===== src/rtl/lu_pkg.sv =====
// Shared opcode encodings and widths for the accumulating logic unit.
// No logic, no latency, no flow control.
// Pure declarations; nothing here applies back-pressure.
package lu_pkg;

   localparam int SEL_W = 2;

   localparam logic [SEL_W-1:0] OP_XNOR = 2'b00;
   localparam logic [SEL_W-1:0] OP_XOR  = 2'b01;
   localparam logic [SEL_W-1:0] OP_OR   = 2'b10;
   localparam logic [SEL_W-1:0] OP_NOR  = 2'b11;

endpackage


===== src/rtl/lu_core.sv =====
// Bitwise 4-way logic selector across WIDTH bits.
// Latency: 0 cycles, purely combinational.
// No flow control; the caller qualifies the result with its own handshake.
module lu_core
   import lu_pkg::*;
#(
   parameter int WIDTH = 8
) (
   input  logic [WIDTH-1:0] a,
   input  logic [WIDTH-1:0] b,
   input  logic [SEL_W-1:0] select,
   output logic [WIDTH-1:0] result
);

   always_comb begin
      result = '0;
      case (select)
         OP_XNOR: result = ~(a ^ b);
         OP_XOR:  result = a ^ b;
         OP_OR:   result = a | b;
         default: result = ~(a | b);
      endcase
   end

endmodule


===== src/rtl/lu_acc_logic_unit.sv =====
// Registered WIDTH-bit logic unit with an accumulator that can stand in for operand b.
// Latency: 1 cycle from accept to result; 1 beat/cycle while out_ready is high.
// Back-pressure: in_ready = !out_valid || out_ready, so a stalled result blocks new beats.
module lu_acc_logic_unit
   import lu_pkg::*;
#(
   parameter int WIDTH = 8,
   parameter int CNT_W = 4
) (
   input  logic             clk,
   input  logic             reset,
   input  logic             in_valid,
   output logic             in_ready,
   input  logic [WIDTH-1:0] a,
   input  logic [WIDTH-1:0] b,
   input  logic [SEL_W-1:0] select,
   input  logic             use_acc,
   output logic             out_valid,
   input  logic             out_ready,
   output logic [WIDTH-1:0] s,
   output logic             zero,
   output logic [WIDTH-1:0] acc,
   output logic [CNT_W-1:0] op_count
);

   logic [WIDTH-1:0] opnd_b;
   logic [WIDTH-1:0] result;
   logic             accept;
   logic             consume;

   // acc here is the pre-edge value, so back-to-back accumulates chain correctly
   assign opnd_b  = use_acc ? acc : b;
   assign in_ready = !out_valid || out_ready;
   assign accept  = in_valid && in_ready;
   assign consume = out_valid && out_ready;

   lu_core #(
      .WIDTH (WIDTH)
   ) u_core (
      .a      (a),
      .b      (opnd_b),
      .select (select),
      .result (result)
   );

   always_ff @(posedge clk) begin
      if (reset) begin
         out_valid <= 1'b0;
         s         <= '0;
         zero      <= 1'b1;
         acc       <= '0;
         op_count  <= '0;
      end else if (accept) begin
         out_valid <= 1'b1;
         s         <= result;
         zero      <= (result == '0);
         acc       <= result;
         op_count  <= op_count + CNT_W'(1);
      end else if (consume) begin
         out_valid <= 1'b0;
      end
   end

endmodule

===== config.mk =====
export PLATFORM = ihp-sg13g2
export DESIGN_NAME = lu_acc_logic_unit
export DESIGN_NICKNAME = d
export VERILOG_FILES = /design/src/rtl/lu_pkg.sv /design/src/rtl/lu_core.sv /design/src/rtl/lu_acc_logic_unit.sv
export SDC_FILE = /design/constraint.sdc
export NUM_CORES = 1
export LEC_CHECK = 0
export BUFFER_PORTS_ARGS = -buffer_cell sg13g2_buf_2
export CORE_UTILIZATION = 35
export DETAILED_ROUTE_END_ITERATION = 8
export GPL_TIMING_DRIVEN = 0
export PLACE_DENSITY = 0.72
export SLEW_MARGIN = 10
export SYNTH_ARGS = -nofsm -noshare
export SYNTH_HDL_FRONTEND = slang
export SYNTH_SLANG_ARGS = --single-unit

===== constraint.sdc =====
create_clock -name clk -period 0.9 [get_ports clk]
set_input_delay 0.045 -clock clk [delete_from_list [all_inputs] [get_ports clk]]
set_output_delay 0.045 -clock clk [all_outputs]
set_load 0.02 [all_outputs]

## Yosys cells after proc, flatten, opt, wreduce, memory -nomap -nowiden

Index checks and enable logic that the tools add are counted.

| cells by class | value |
|---|---|
| add/subtract/negate cells | 1 |
| equality and inequality tests | 2 |
| muxes and demuxes | 4 |
| bitwise gates (word level) | 4 |
| reductions and logical operators | 7 |

Operator list:

| kind | count |
|---|---|
| $pmux 8 s3 | 1 |
| $not 8->8 | 2 |
| $logic_not 8->1 | 1 |
| $mux 8 | 1 |
| $or 8x8->8 | 1 |
| $xor 8x8->8 | 1 |
| $add 4x1->4 const B | 1 |
| $eq 2x1->1 const B | 1 |
| $eq 2x2->1 const B | 1 |
| $logic_and 1x1->1 | 2 |
| $logic_not 2->1 | 1 |
| $mux 1 | 2 |
| $reduce_bool 2->1 | 1 |
| $logic_not 1->1 | 1 |
| $logic_or 1x1->1 | 1 |

| storage, ports and cells | value |
|---|---|
| flip-flop bits (word level) | 14 |
| output and inout port bits | 23 |

## Longest topological paths before layout

Gate-level depths: netlist of run 1.

| depth | value |
|---|---|
| depth after elaboration | 5 |
| gate-level depth with buffers | 7 |
| depth with buffers taken out | 6 |

## Modules after synthesis

From an unflattened synthesis of run 1, not the netlist that was laid out.

| second synthesis, totals | value |
|---|---|
| cells, all modules | 121 |
| area total of the unflattened synthesis | 1937.8 um^2 |

Modules (own cells, without submodules):

| module | times used | cells an instance | area an instance (um^2) | seq. area each (um^2) |
|---|---|---|---|---|
| lu_acc_logic_unit | 1 | 87 | 1447.9 | 685.8 |
| lu_core | 1 | 34 | 489.9 | 0.0 |

## Worst setup path after synthesis of run 1

Ideal clock, no wire load.

| timing | value |
|---|---|
| kind | reg2reg |
| from | register acc[1] |
| to | register zero |
| library setup time | 0.127 ns |
| arrival | 0.918 ns |
| data required time | 0.773 ns |
| path slack | -0.145 ns |
| cell stages (with the launch flop) | 7 |
| clock period less this slack | 1.045 ns |
| path through | dfrbpq_1 -> mux2_2 -> xor2_1 -> mux2_2 -> and4_2 -> a22oi_1 -> o21ai_1 |

| between the ends | value |
|---|---|
| word-level cells in the longest chain between the ends | 5 |
| elaborated cells between the ends (all ways) | 7 |
| classes of those cells | mux (2); bitwise (4); reduce/logical (1) |

RTL lines:

| what | line | text |
|---|---|---|
| from (decl) | lu_acc_logic_unit.sv:22 | `output logic [WIDTH-1:0] acc,` |
| from (signal assigned) | lu_acc_logic_unit.sv:57 | `acc <= result;` |
| $mux 8 (*) | lu_acc_logic_unit.sv:32 | `assign opnd_b = use_acc ? acc : b;` |
| $or 8x8->8 / $xor 8x8->8 (equally long branches) | -- |  |
| $not 8->8, on equally long branches | lu_core.sv:21, lu_core.sv:18 |  |
| $pmux 8 s3 (*) | lu_core.sv:17 | `case (select)` |
| $logic_not 8->1 (*) | lu_acc_logic_unit.sv:56 | `zero <= (result == '0);` |
| to (signal assigned) | lu_acc_logic_unit.sv:56 |  |
| to (decl) | lu_acc_logic_unit.sv:21 | `output logic zero,` |

Every way passes the cells marked *; elsewhere a longest branch is shown, timed or not.
A chain may end at the register's enable or synchronous reset.

## Final worst setup path of run 1

| timing | value |
|---|---|
| from | register acc[6] |
| to | register zero |

The elaborated chain is that of the path after synthesis.

==> flow_summary.json, run 1 <==
{
  "status": "complete, but fails checks",
  "violations": "negative setup slack",
  "holdPathEnd": "acc[1]$_SDFFE_PP0P_",
  "wl_metal3_mm": 1.78,
  "grt.total_usage": 0.0506,
  "die_area_sq_um": 11900,
  "crit_required_ns": 0.94,
  "clockRootBuffer": "buf_4",
  "yosys_most_used_dff": "dfrbpq_1",
  "place_area_sq_um": 2470,
  "fanout_violations": 0,
  "drv_slew": 0,
  "crit_path_max_incr_delay_ns": 0.19,
  "diodes": 0,
  "hold-path-cell-count": 2,
  "p_leak_nw": 172,
  "synth_area_per_cell_sq_um": 15.6,
  "synthXorXnorAreaFrac": 0.151,
  "max_slew_margin": 0.914,
  "taps": 0,
  "hp-start": "reset",
  "grt_pass1_wl_mm": 6.80,
  "htree_levels": 1,
  "maxCapViolCount": 0,
  "metal2_length_mm": 2.54,
  "rr_worst_depth": 6,
  "path_buf_inv": 0,
  "io_pins": 46,
  "vdd_ir_drop_max_mv": 4.45,
  "r2r-end": "zero$_SDFFE_PP1P_",
  "drive_gt1_frac": 0.437,
  "final_area_sq_um": 2710,
  "fmax_mhz": 942,
  "yosys.area_share.simple": 0.216,
  "clkTransAtPathRegs_ns": 0.05,
  "cpMaxStageDelayCell": "dfrbpq_2",
  "num_rows": 19,
  "hold_class": "input pin to register",
  "critPathArrivalTime_ns": 1.11,
  "yosysWarnings": 1,
  "route.metal4.wl_um": 38,
  "end_kind": "register",
  "totalWireLength_mm": 4.36,
  "insertion_delay_ns": 0.18,
  "synth_top_area_cell": "dfrbpq_1",
  "via_count": 1020,
  "synth_cell_types": 26,
  "crit_cells": 6,
  "worst_pin_slew_ns": 0.215,
  "synth_area_sq_um": 1920,
  "critical_path_class": "register to register",
  "grt_pass1_vias": 1068,
  "hpwl_mm": 3.35,
  "fin_worst_skew_ns": 0.00432,
  "synth_comb_area_leader": "simple AND/OR/NAND/NOR gates",
  "clkSinkCount": 14,
  "ys_ff_latch": 14,
  "overflow": 0,
  "setup_viol": 9,
  "cts_made_buffers": 3,
  "viasPerCell": 4.95,
  "antenna_found_initial": 0,
  "synth_area_leaders": "dfrbpq_1 36%, xor2_1 11%, mux2_2 10%, nor2_1 9.4%, nor3_1 5.7%",
  "cp-start-kind": "register",
  "die_x_um": 109,
  "hold_viol_final": 0,
  "placed_cells": 184,
  "ys_seq_area_frac": 0.357,
  "p_per_area_nw_per_um2": 626,
  "finalNetCount": 230,
  "rsz0062_at_grt": "true",
  "reg2reg_from": "acc[6]$_SDFFE_PP0P_",
  "netlist.area_leader.share": 0.357,
  "drc": 0,
  "area_growth_pct": 40.8,
  "synth-compound-area-share": 0.0519,
  "start_util": 0.365,
  "fill_cells": 331,
  "wl_per_cell_um": 21.1,
  "coreArea_sq_um": 5270,
  "pre_cts_slack_ns": -0.300,
  "fin_ws_ns": -0.161,
  "yosys-mux-area-fraction": 0.123,
  "finalNonFillerCells": 206,
  "path_max_fanout": 3,
  "cts_tree": "done",
  "crit_family": "multiplexers",
  "crit_path_cell_trace": "mux2_1, xor2_1, mux2_2, nor4_2, a22oi_1, o21ai_1",
  "die_y_um": 109,
  "syn_inst": 123,
  "clockBufferDepth": 2,
  "holdWs_ns": 0.0355,
  "portBuffers": 43,
  "fin_crit_sh": 1.18,
  "postLayoutCoreUtil": 0.514,
  "rrSetupSlack_ns": -0.16,
  "drt_iter0_markers": 63,
  "grt_max_degree": 9,
  "ant_nets": 0,
  "fin_crit_ns": 1.06,
  "dr.pass1.iters": 4,
  "place.gp.congestion": 0.521
}
## metal layers
layer | share of wire | GRT usage
Metal3 | 0.41 | 0.0743
Metal2 | 0.58 | 0.137
Metal5 | 0 | 0
Metal4 | 0.0087 | 0
## state kept, by name, indices dropped and copies added, names as in the netlist
name,count
op_count,4
acc,8
zero,1
out_valid,1
## cell usage after synthesis (3+ instances only)
| cell | count |
|---|---|
| a21oi_1 | 3 |
| a21oi_2 | 3 |
| buf_1 | 9 |
| buf_2 | 3 |
| dfrbpq_1 | 14 |
| inv_1 | 5 |
| mux2_2 | 10 |
| nor2_1 | 25 |
| nor3_1 | 12 |
| xnor2_1 | 5 |
| xor2_1 | 15 |
## worst register-to-register path, stage by stage, from the launching register on
cell and delay (ns):
dfrbpq_2 0.19, mux2_1 0.13, xor2_1 0.10, mux2_2 0.16, nor4_2 0.15, a22oi_1 0.11
o21ai_1 0.10
## where the power goes
part / internal (W) / switching, W / total (W)
clock: 0.000136 / 0.000130 / 0.000266
combinational: 0.000250 / 0.000256 / 0.000506
sequential: 0.000904 / 0.0000196 / 0.000924
total: 0.00129 / 0.000405 / 0.00169
## kinds of logic after synthesis
logic type,after synthesis
muxes,12
AOI/OAI and AO/OA,9
and+or+nand+nor,48
buffers and inverters,19
xor gates and xnor gates,20
other,1
DFF,14
## cell usage in the layout, fill, tap and decap left out, types with 4 or more instances in the layout
cell type,instances
mux2_2,10
nor3_2,5
nor3_1,7
buf_1,29
dfrbpq_1,5
inv_1,5
buf_2,50
a21oi_2,4
xor2_1,15
tiehi,14
nor2_1,22
dfrbpq_2,9
xnor2_1,5
## metrics by stage
| step | TNS, ns | power [W] |
|---|---|---|
| 4_1_cts | -0.680 | 0.00168 |
| 3_3_place_gp | -0.325 | 0.00137 |
| 6_report | -0.797 | 0.00169 |
| 3_5_place_dp | -1.31 | 0.00138 |
| 5_1_grt | -1.36 | 0.00177 |
| 2_1_floorplan | -0.111 | 0.00124 |
## timing repair
item | CTS | global route
resized for setup | 4 | 10
setup buffers | 13 | 5
setup endpoints to repair | 10 | 10
hold buffers | 0 | 0
pin swaps | 7 | 5
endpoints found under the hold margin | 0 | 0
## layout make-up
cell class	count	area, sq um	area share
flip-flops and latches	14	702	0.259
multi-input cells	89	1100	0.407
tie cells	14	102	0.0375
clock buffers	4	50.8	0.0188
plain buffers	14	161	0.0596
repair buffers	66	564	0.208
inverters	5	27.2	0.0100
## worst max-delay path by stage
stage,startpoint,endpoint
final,acc[6]$_SDFFE_PP0P_,zero$_SDFFE_PP1P_
after global routing,acc[6]$_SDFFE_PP0P_,zero$_SDFFE_PP1P_
after CTS,acc[0]$_SDFFE_PP0P_,zero$_SDFFE_PP1P_
after detailed placement,select[1],zero$_SDFFE_PP1P_
after global placement,acc[6]$_SDFFE_PP0P_,zero$_SDFFE_PP1P_
after floorplan,acc[6]$_SDFFE_PP0P_,zero$_SDFFE_PP1P_
Note: power is estimated with default switching activity, not from simulation.
==> inputs of run 2 (changes only) <==
--- a/config.mk
+++ b/config.mk
@@ -5,11 +5,14 @@
 export SDC_FILE = /design/constraint.sdc
 export NUM_CORES = 1
 export LEC_CHECK = 0
+export ABC_AREA = 1
 export BUFFER_PORTS_ARGS = -buffer_cell sg13g2_buf_2
+export CORE_MARGIN = 20
 export CORE_UTILIZATION = 35
 export DETAILED_ROUTE_END_ITERATION = 8
 export GPL_TIMING_DRIVEN = 0
 export PLACE_DENSITY = 0.72
+export SETUP_SLACK_MARGIN = 0.02
 export SLEW_MARGIN = 10
 export SYNTH_ARGS = -nofsm -noshare
 export SYNTH_HDL_FRONTEND = slang
==> run 2 against run 1 <==
The run now ends clean. Clock power shrank 8.6%. Sequential power grew 0.5%. Area after synthesis shrank 5.6%. Sequential share of layout area grew 0.40 points. First-iteration DRC count shrank 37%. Critical endpoint unchanged. Critical path depth grew 1. Clock skew shrank 0.0030 ns.
==> flow_summary.json, run 2 <==
{
  "postLayoutCoreUtil": 0.543,
  "start_util": 0.373,
  "synth_common_cells": "33 x nand2_1, 16 x xnor2_1, 14 x dfrbpq_1",
  "synth_area_per_cell_sq_um": 13.5,
  "maxCapViolCount": 0,
  "place_area_sq_um": 2340,
  "synth_area_leaders": "dfrbpq_1 38%, nand2_1 13%, xnor2_1 13%, nor2_1 5.2%, a21oi_1 5.0%",
  "diodes": 0,
  "clockBufferDepth": 2,
  "cts_made_buffers": 3,
  "synth.most_common_cell": "nand2_1",
  "final_common_cell": "buf_2",
  "overflow": 0,
  "place.gp.congestion": 0.538,
  "hold_viol_final": 0,
  "clkTransAtPathRegs_ns": 0.05,
  "portBuffers": 44,
  "num_rows": 18,
  "drive_gt1_frac": 0.336,
  "synth_top_area_cell": "dfrbpq_1",
  "totalWireLength_mm": 4.15,
  "coreArea_sq_um": 4870,
  "cp-start-kind": "register",
  "finalNetCount": 242,
  "setup_viol": 0,
  "worst_pin_slew_ns": 0.165,
  "die_x_um": 112,
  "fin_ws_ns": 0.0203,
  "status": "finished clean",
  "crit_required_ns": 0.96,
  "clockRootBuffer": "buf_4",
  "reg_top3": "acc x8, op_count x4",
  "largest_reg_flops": 8,
  "path_max_fanout": 4,
  "top_register": "acc",
  "synth_cell_types": 21,
  "final_cell_mix": "45 x buf_2, 30 x nand2_1, 26 x buf_1",
  "critPathArrivalTime_ns": 0.94,
  "io_pins": 46,
  "critical_path_class": "register to register",
  "grt.total_usage": 0.0451,
  "ys_seq_area_frac": 0.378,
  "fmax_mhz": 1140,
  "seq_area_sq_um": 695,
  "p_leak_nw": 154,
  "hold_class": "input pin to register",
  "dr.pass1.iters": 4,
  "ant_nets": 0,
  "antenna_found_initial": 0,
  "grt_pass1_wl_mm": 6.24,
  "via_count": 1009,
  "insertion_delay_ns": 0.17,
  "use_metal4": 0,
  "yosysWarnings": 1,
  "max_slew_margin": 0.934,
  "ys_ff_latch": 14,
  "viasPerCell": 4.65,
  "drt_iter0_markers": 40,
  "netlist.area_leader.share": 0.378,
  "vdd_ir_drop_max_mv": 9.80,
  "pre_cts_slack_ns": -0.182,
  "fin_crit_sh": 0.977,
  "p_per_area_nw_per_um2": 610,
  "clkSinkCount": 14,
  "fin_tns_setup_ns": 0,
  "taps": 0,
  "synth_area_sq_um": 1820,
  "grt-busiest-layer": "Metal2",
  "finalNonFillerCells": 217,
  "die_y_um": 112,
  "multi_input_area_sq_um": 949,
  "fanout_violations": 0,
  "fill_cells": 293,
  "end_kind": "register",
  "grt_pass1_vias": 978,
  "use_metal2": 0.104,
  "drv_slew": 0,
  "hpwl_mm": 3.37,
  "fin_crit_ns": 0.880,
  "grt_max_degree": 9,
  "wl_per_cell_um": 19.1,
  "drc": 0,
  "final_area_sq_um": 2640,
  "area_growth_pct": 45.4,
  "yosys_most_used_dff": "dfrbpq_1",
  "grt_use_metal3": 0.0794,
  "cts_tree": "done",
  "fin_worst_skew_ns": 0.00136,
  "htree_levels": 1,
  "die_area_sq_um": 12600,
  "placed_cells": 196,
  "rsz0062_at_grt": "true",
  "syn_inst": 135
}
run 2: what timing repair did:
action	in CTS	in global routing
gates cloned	0	0
pin swaps	2	10
endpoints found under the setup margin	8	6
resized for setup	8	15
hold buffers	0	0
setup buffers	0	18
run 2: final cells by class:
class | count | area share
tie | 14 | 0.0385
timing repair buffer | 66 | 0.236
inverter | 8 | 0.0213
multi-input combinational | 101 | 0.359
sequential | 14 | 0.263
buffer | 11 | 0.0653
clock buffer | 3 | 0.0165
run 2: final timing paths:
check	start	to	slack (ns)	cells past startpoint
max reg2reg	acc[1]$_SDFFE_PP0P_	zero$_SDFFE_PP1P_	0.02	7
min	reset	out_valid$_SDFFE_PP0P_	0.03	2
max	acc[1]$_SDFFE_PP0P_	zero$_SDFFE_PP1P_	0.02	7
min reg2reg	op_count[3]$_SDFFE_PP0P_	op_count[3]$_SDFFE_PP0P_	0.33	2
run 2: per-stage QoR:
step	hold WS, ns	power (W)
6_report	0.0346	0.00161
5_1_grt	0.0303	0.00169
4_1_cts	0.0319	0.00157
3_5_place_dp	0.218	0.00131
3_3_place_gp	0.222	0.00130
2_1_floorplan	0.0977	0.00116
run 2: per-layer routing:
metal   wire length [um]  up-vias
Metal2              2110      414
Metal5                 0        -
Metal4                32        0
Metal3              2010       14
Metal1                 -      581
run 2: critical path, cell delays in order (launching register included):
cell and delay [ns]:
dfrbpq_2 0.21, nand2_1 0.04, nand3_1 0.09, xnor2_1 0.11
nand2_1 0.10, nor2_2 0.08, nand3_1 0.10, nand2_1 0.04
run 2: kinds of logic (layout without fill, tap and decap cells):
| logic type | Yosys count | in the layout | share of synthesized area |
|---|---|---|---|
| flip-flops | 14 | 14 | 0.378 |
| buffers and inverters | 19 | 88 | 0.104 |
| AO/OA/AOI/OAI | 18 | 18 | 0.0899 |
| XOR/XNOR | 16 | 16 | 0.128 |
| AND/OR/NAND/NOR | 67 | 67 | 0.297 |
| other | 1 | 14 | 0.00400 |
run 2: report_power, final:
part           switching [W]  internal (W)
Clock               0.000119      0.000123
Combinational       0.000222      0.000217
Sequential         0.0000285      0.000900
Total               0.000370       0.00124
==> inputs of run 3 (changes only) <==
--- a/config.mk
+++ b/config.mk
@@ -7,11 +7,13 @@
 export LEC_CHECK = 0
 export ABC_AREA = 1
 export BUFFER_PORTS_ARGS = -buffer_cell sg13g2_buf_2
+export CELL_PAD_IN_SITES_DETAIL_PLACEMENT = 1
+export CELL_PAD_IN_SITES_GLOBAL_PLACEMENT = 2
 export CORE_MARGIN = 20
-export CORE_UTILIZATION = 35
+export CORE_UTILIZATION = 26
 export DETAILED_ROUTE_END_ITERATION = 8
 export GPL_TIMING_DRIVEN = 0
-export PLACE_DENSITY = 0.72
+export PLACE_DENSITY = 0.87
 export SETUP_SLACK_MARGIN = 0.02
 export SLEW_MARGIN = 10
 export SYNTH_ARGS = -nofsm -noshare
==> constraint.sdc (replaced) <==
create_clock -name clk -period 0.9 [get_ports clk]
set_input_delay 0.09 -clock clk [delete_from_list [all_inputs] [get_ports clk]]
set_output_delay 0.09 -clock clk [all_outputs]
set_load 0.02 [all_outputs]
==> run 3 against run 2 <==
The run now ends with negative setup slack unresolved. Worst hold slack improved by 0.067 ns. Global-route usage decreased by 0.31 points. Cell area increased by 5.6%. Combinational power increased by 8.4%. Die area increased by 22%. Largest power group unchanged. Fmax decreased by 4.6%. Cell count increased by 3.2%. Sequential power about the same. Count of clock-buffer cells in the layout unchanged. Total power increased by 2.5%. Flip-flop and latch count unchanged. Critical path depth increased by 2.
==> flow_summary.json, run 3 (synthesis gave the netlist of run 2 again) <==
{
  "cp-start-kind": "register",
  "overflow": 0,
  "die_area_sq_um": 15300,
  "drv_slew": 0,
  "htree_levels": 1,
  "ant_nets": 0,
  "wl_metal3_mm": 2.18,
  "io_pins": 46,
  "grt.total_usage": 0.0419,
  "die_y_um": 124,
  "place.gp.congestion": 0.569,
  "grt_pass1_vias": 1118,
  "diodes": 0,
  "status": "complete, but fails checks",
  "drive_gt1_frac": 0.357,
  "antenna_found_initial": 0,
  "vdd_ir_drop_max_mv": 2.75,
  "fill_cells": 510,
  "crit_path_max_incr_delay_ns": 0.19,
  "dr.pass1.iters": 3,
  "cpMaxStageDelayCell": "dfrbpq_2",
  "fin_crit_ns": 0.922,
  "hpwl_mm": 3.80,
  "finalNetCount": 249,
  "hold_class": "input pin to register",
  "rsz0062_at_grt": "true",
  "drc": 0,
  "wl_per_cell_um": 21.7,
  "portBuffers": 44,
  "p_per_area_nw_per_um2": 592,
  "cts_tree": "done",
  "holdWs_ns": 0.101,
  "final_cell_mix": "45 x buf_2, 31 x nand2_1, 29 x buf_1",
  "fin_ws_ns": -0.0221,
  "grt_pass1_wl_mm": 7.25,
  "crit_path_cell_trace": "nand2b_2, nand2_2, buf_1, buf_1, buf_1, buf_1, buf_1, a21oi_2, nand2_1",
  "path_max_fanout": 4,
  "coreArea_sq_um": 6590,
  "fin_tns_setup_ns": -0.0367,
  "crit_family": "buffers and inverters",
  "path_buf_inv": 5,
  "cts_made_buffers": 3,
  "insertion_delay_ns": 0.17,
  "pre_cts_slack_ns": -0.253,
  "fin_worst_skew_ns": 0.00203,
  "die_x_um": 124,
  "clockBufferDepth": 2,
  "metal2_length_mm": 2.66,
  "clkTransAtPathRegs_ns": 0.05,
  "fmax_mhz": 1080,
  "fanout_violations": 0,
  "p_leak_nw": 232,
  "crit_required_ns": 0.96,
  "violations": "negative setup slack",
  "reg_top3": "acc x8, op_count x4",
  "final_area_sq_um": 2790,
  "num_rows": 21,
  "clkSinkCount": 14,
  "place_area_sq_um": 2340,
  "critPathArrivalTime_ns": 0.98,
  "route.metal4.wl_um": 10,
  "end_kind": "register",
  "reg2reg_from": "out_valid$_SDFFE_PP0P_",
  "totalWireLength_mm": 4.86,
  "top_register": "acc",
  "drt_iter0_markers": 24,
  "rrSetupSlack_ns": -0.02,
  "clockRootBuffer": "buf_4",
  "maxCapViolCount": 0,
  "crit_top_cell": "buf_1",
  "critical_path_class": "register to register",
  "viasPerCell": 4.66,
  "start_util": 0.276,
  "max_slew_margin": 0.930,
  "hold_buffers": 0,
  "worst_pin_slew_ns": 0.174,
  "taps": 0,
  "hp-start": "reset",
  "area_growth_pct": 53.5,
  "crit_path_start": "out_valid$_SDFFE_PP0P_",
  "fin_crit_sh": 1.02,
  "via_count": 1044,
  "grt_max_degree": 9,
  "hold_viol_final": 0,
  "largest_reg_flops": 8,
  "setup_viol": 2,
  "final_common_cell": "buf_2"
}
## run 3: cell types whose count changed in the layout (fill, tap and decap cells not counted), sizes merged
cell | before | now
buf | 80 | 87
## run 3: where the power goes
part	switching, W	internal (W)
Combinational	0.000237	0.000240
Clock	0.000121	0.000123
Sequential	0.0000301	0.000900
## run 3: final timing paths
check                              to  depth (start not counted)
min reg2reg  op_count[2]$_SDFFE_PP0P_                          2
min            out_valid$_SDFFE_PP0P_                          2
max                 zero$_SDFFE_PP1P_                          9
max reg2reg         zero$_SDFFE_PP1P_                          9
## run 3: area by class of cell
| type | count | area [sq um] | share of cell area |
|---|---|---|---|
| Sequential cell | 14 | 695 | 0.249 |
| Tie cell | 14 | 102 | 0.0364 |
| Inverter | 8 | 67.1 | 0.0241 |
| Multi-Input combinational cell | 101 | 967 | 0.347 |
| Timing Repair Buffer | 73 | 742 | 0.266 |
| Buffer | 11 | 172 | 0.0618 |
| Clock buffer | 3 | 43.5 | 0.0156 |
## run 3: timing repair
item / in CTS / in global routing
setup buffers: 16 / 13
pin swaps: 4 / 12
endpoints found under the setup margin: 8 / 8
resized for setup: 13 / 21
## run 3: stage by stage
| step | power, W | cells | util |
|---|---|---|---|
| 2_1_floorplan | 0.00116 | 148 | - |
| 3_3_place_gp | 0.00131 | 192 | 0.350 |
| 3_5_place_dp | 0.00132 | 196 | 0.355 |
| 4_1_cts | 0.00160 | 214 | 0.387 |
| 5_1_grt | 0.00173 | 224 | 0.423 |
| 6_report | 0.00165 | 224 | 0.423 |
## run 3: metal layers
layer | part of all wire | vias up | GRT usage
Metal1 | - | 599 | -
Metal2 | 0.55 | 443 | 0.101
Metal3 | 0.45 | 2 | 0.0701
Metal5 | 0 | - | 0
Metal4 | 0.0021 | 0 | 0
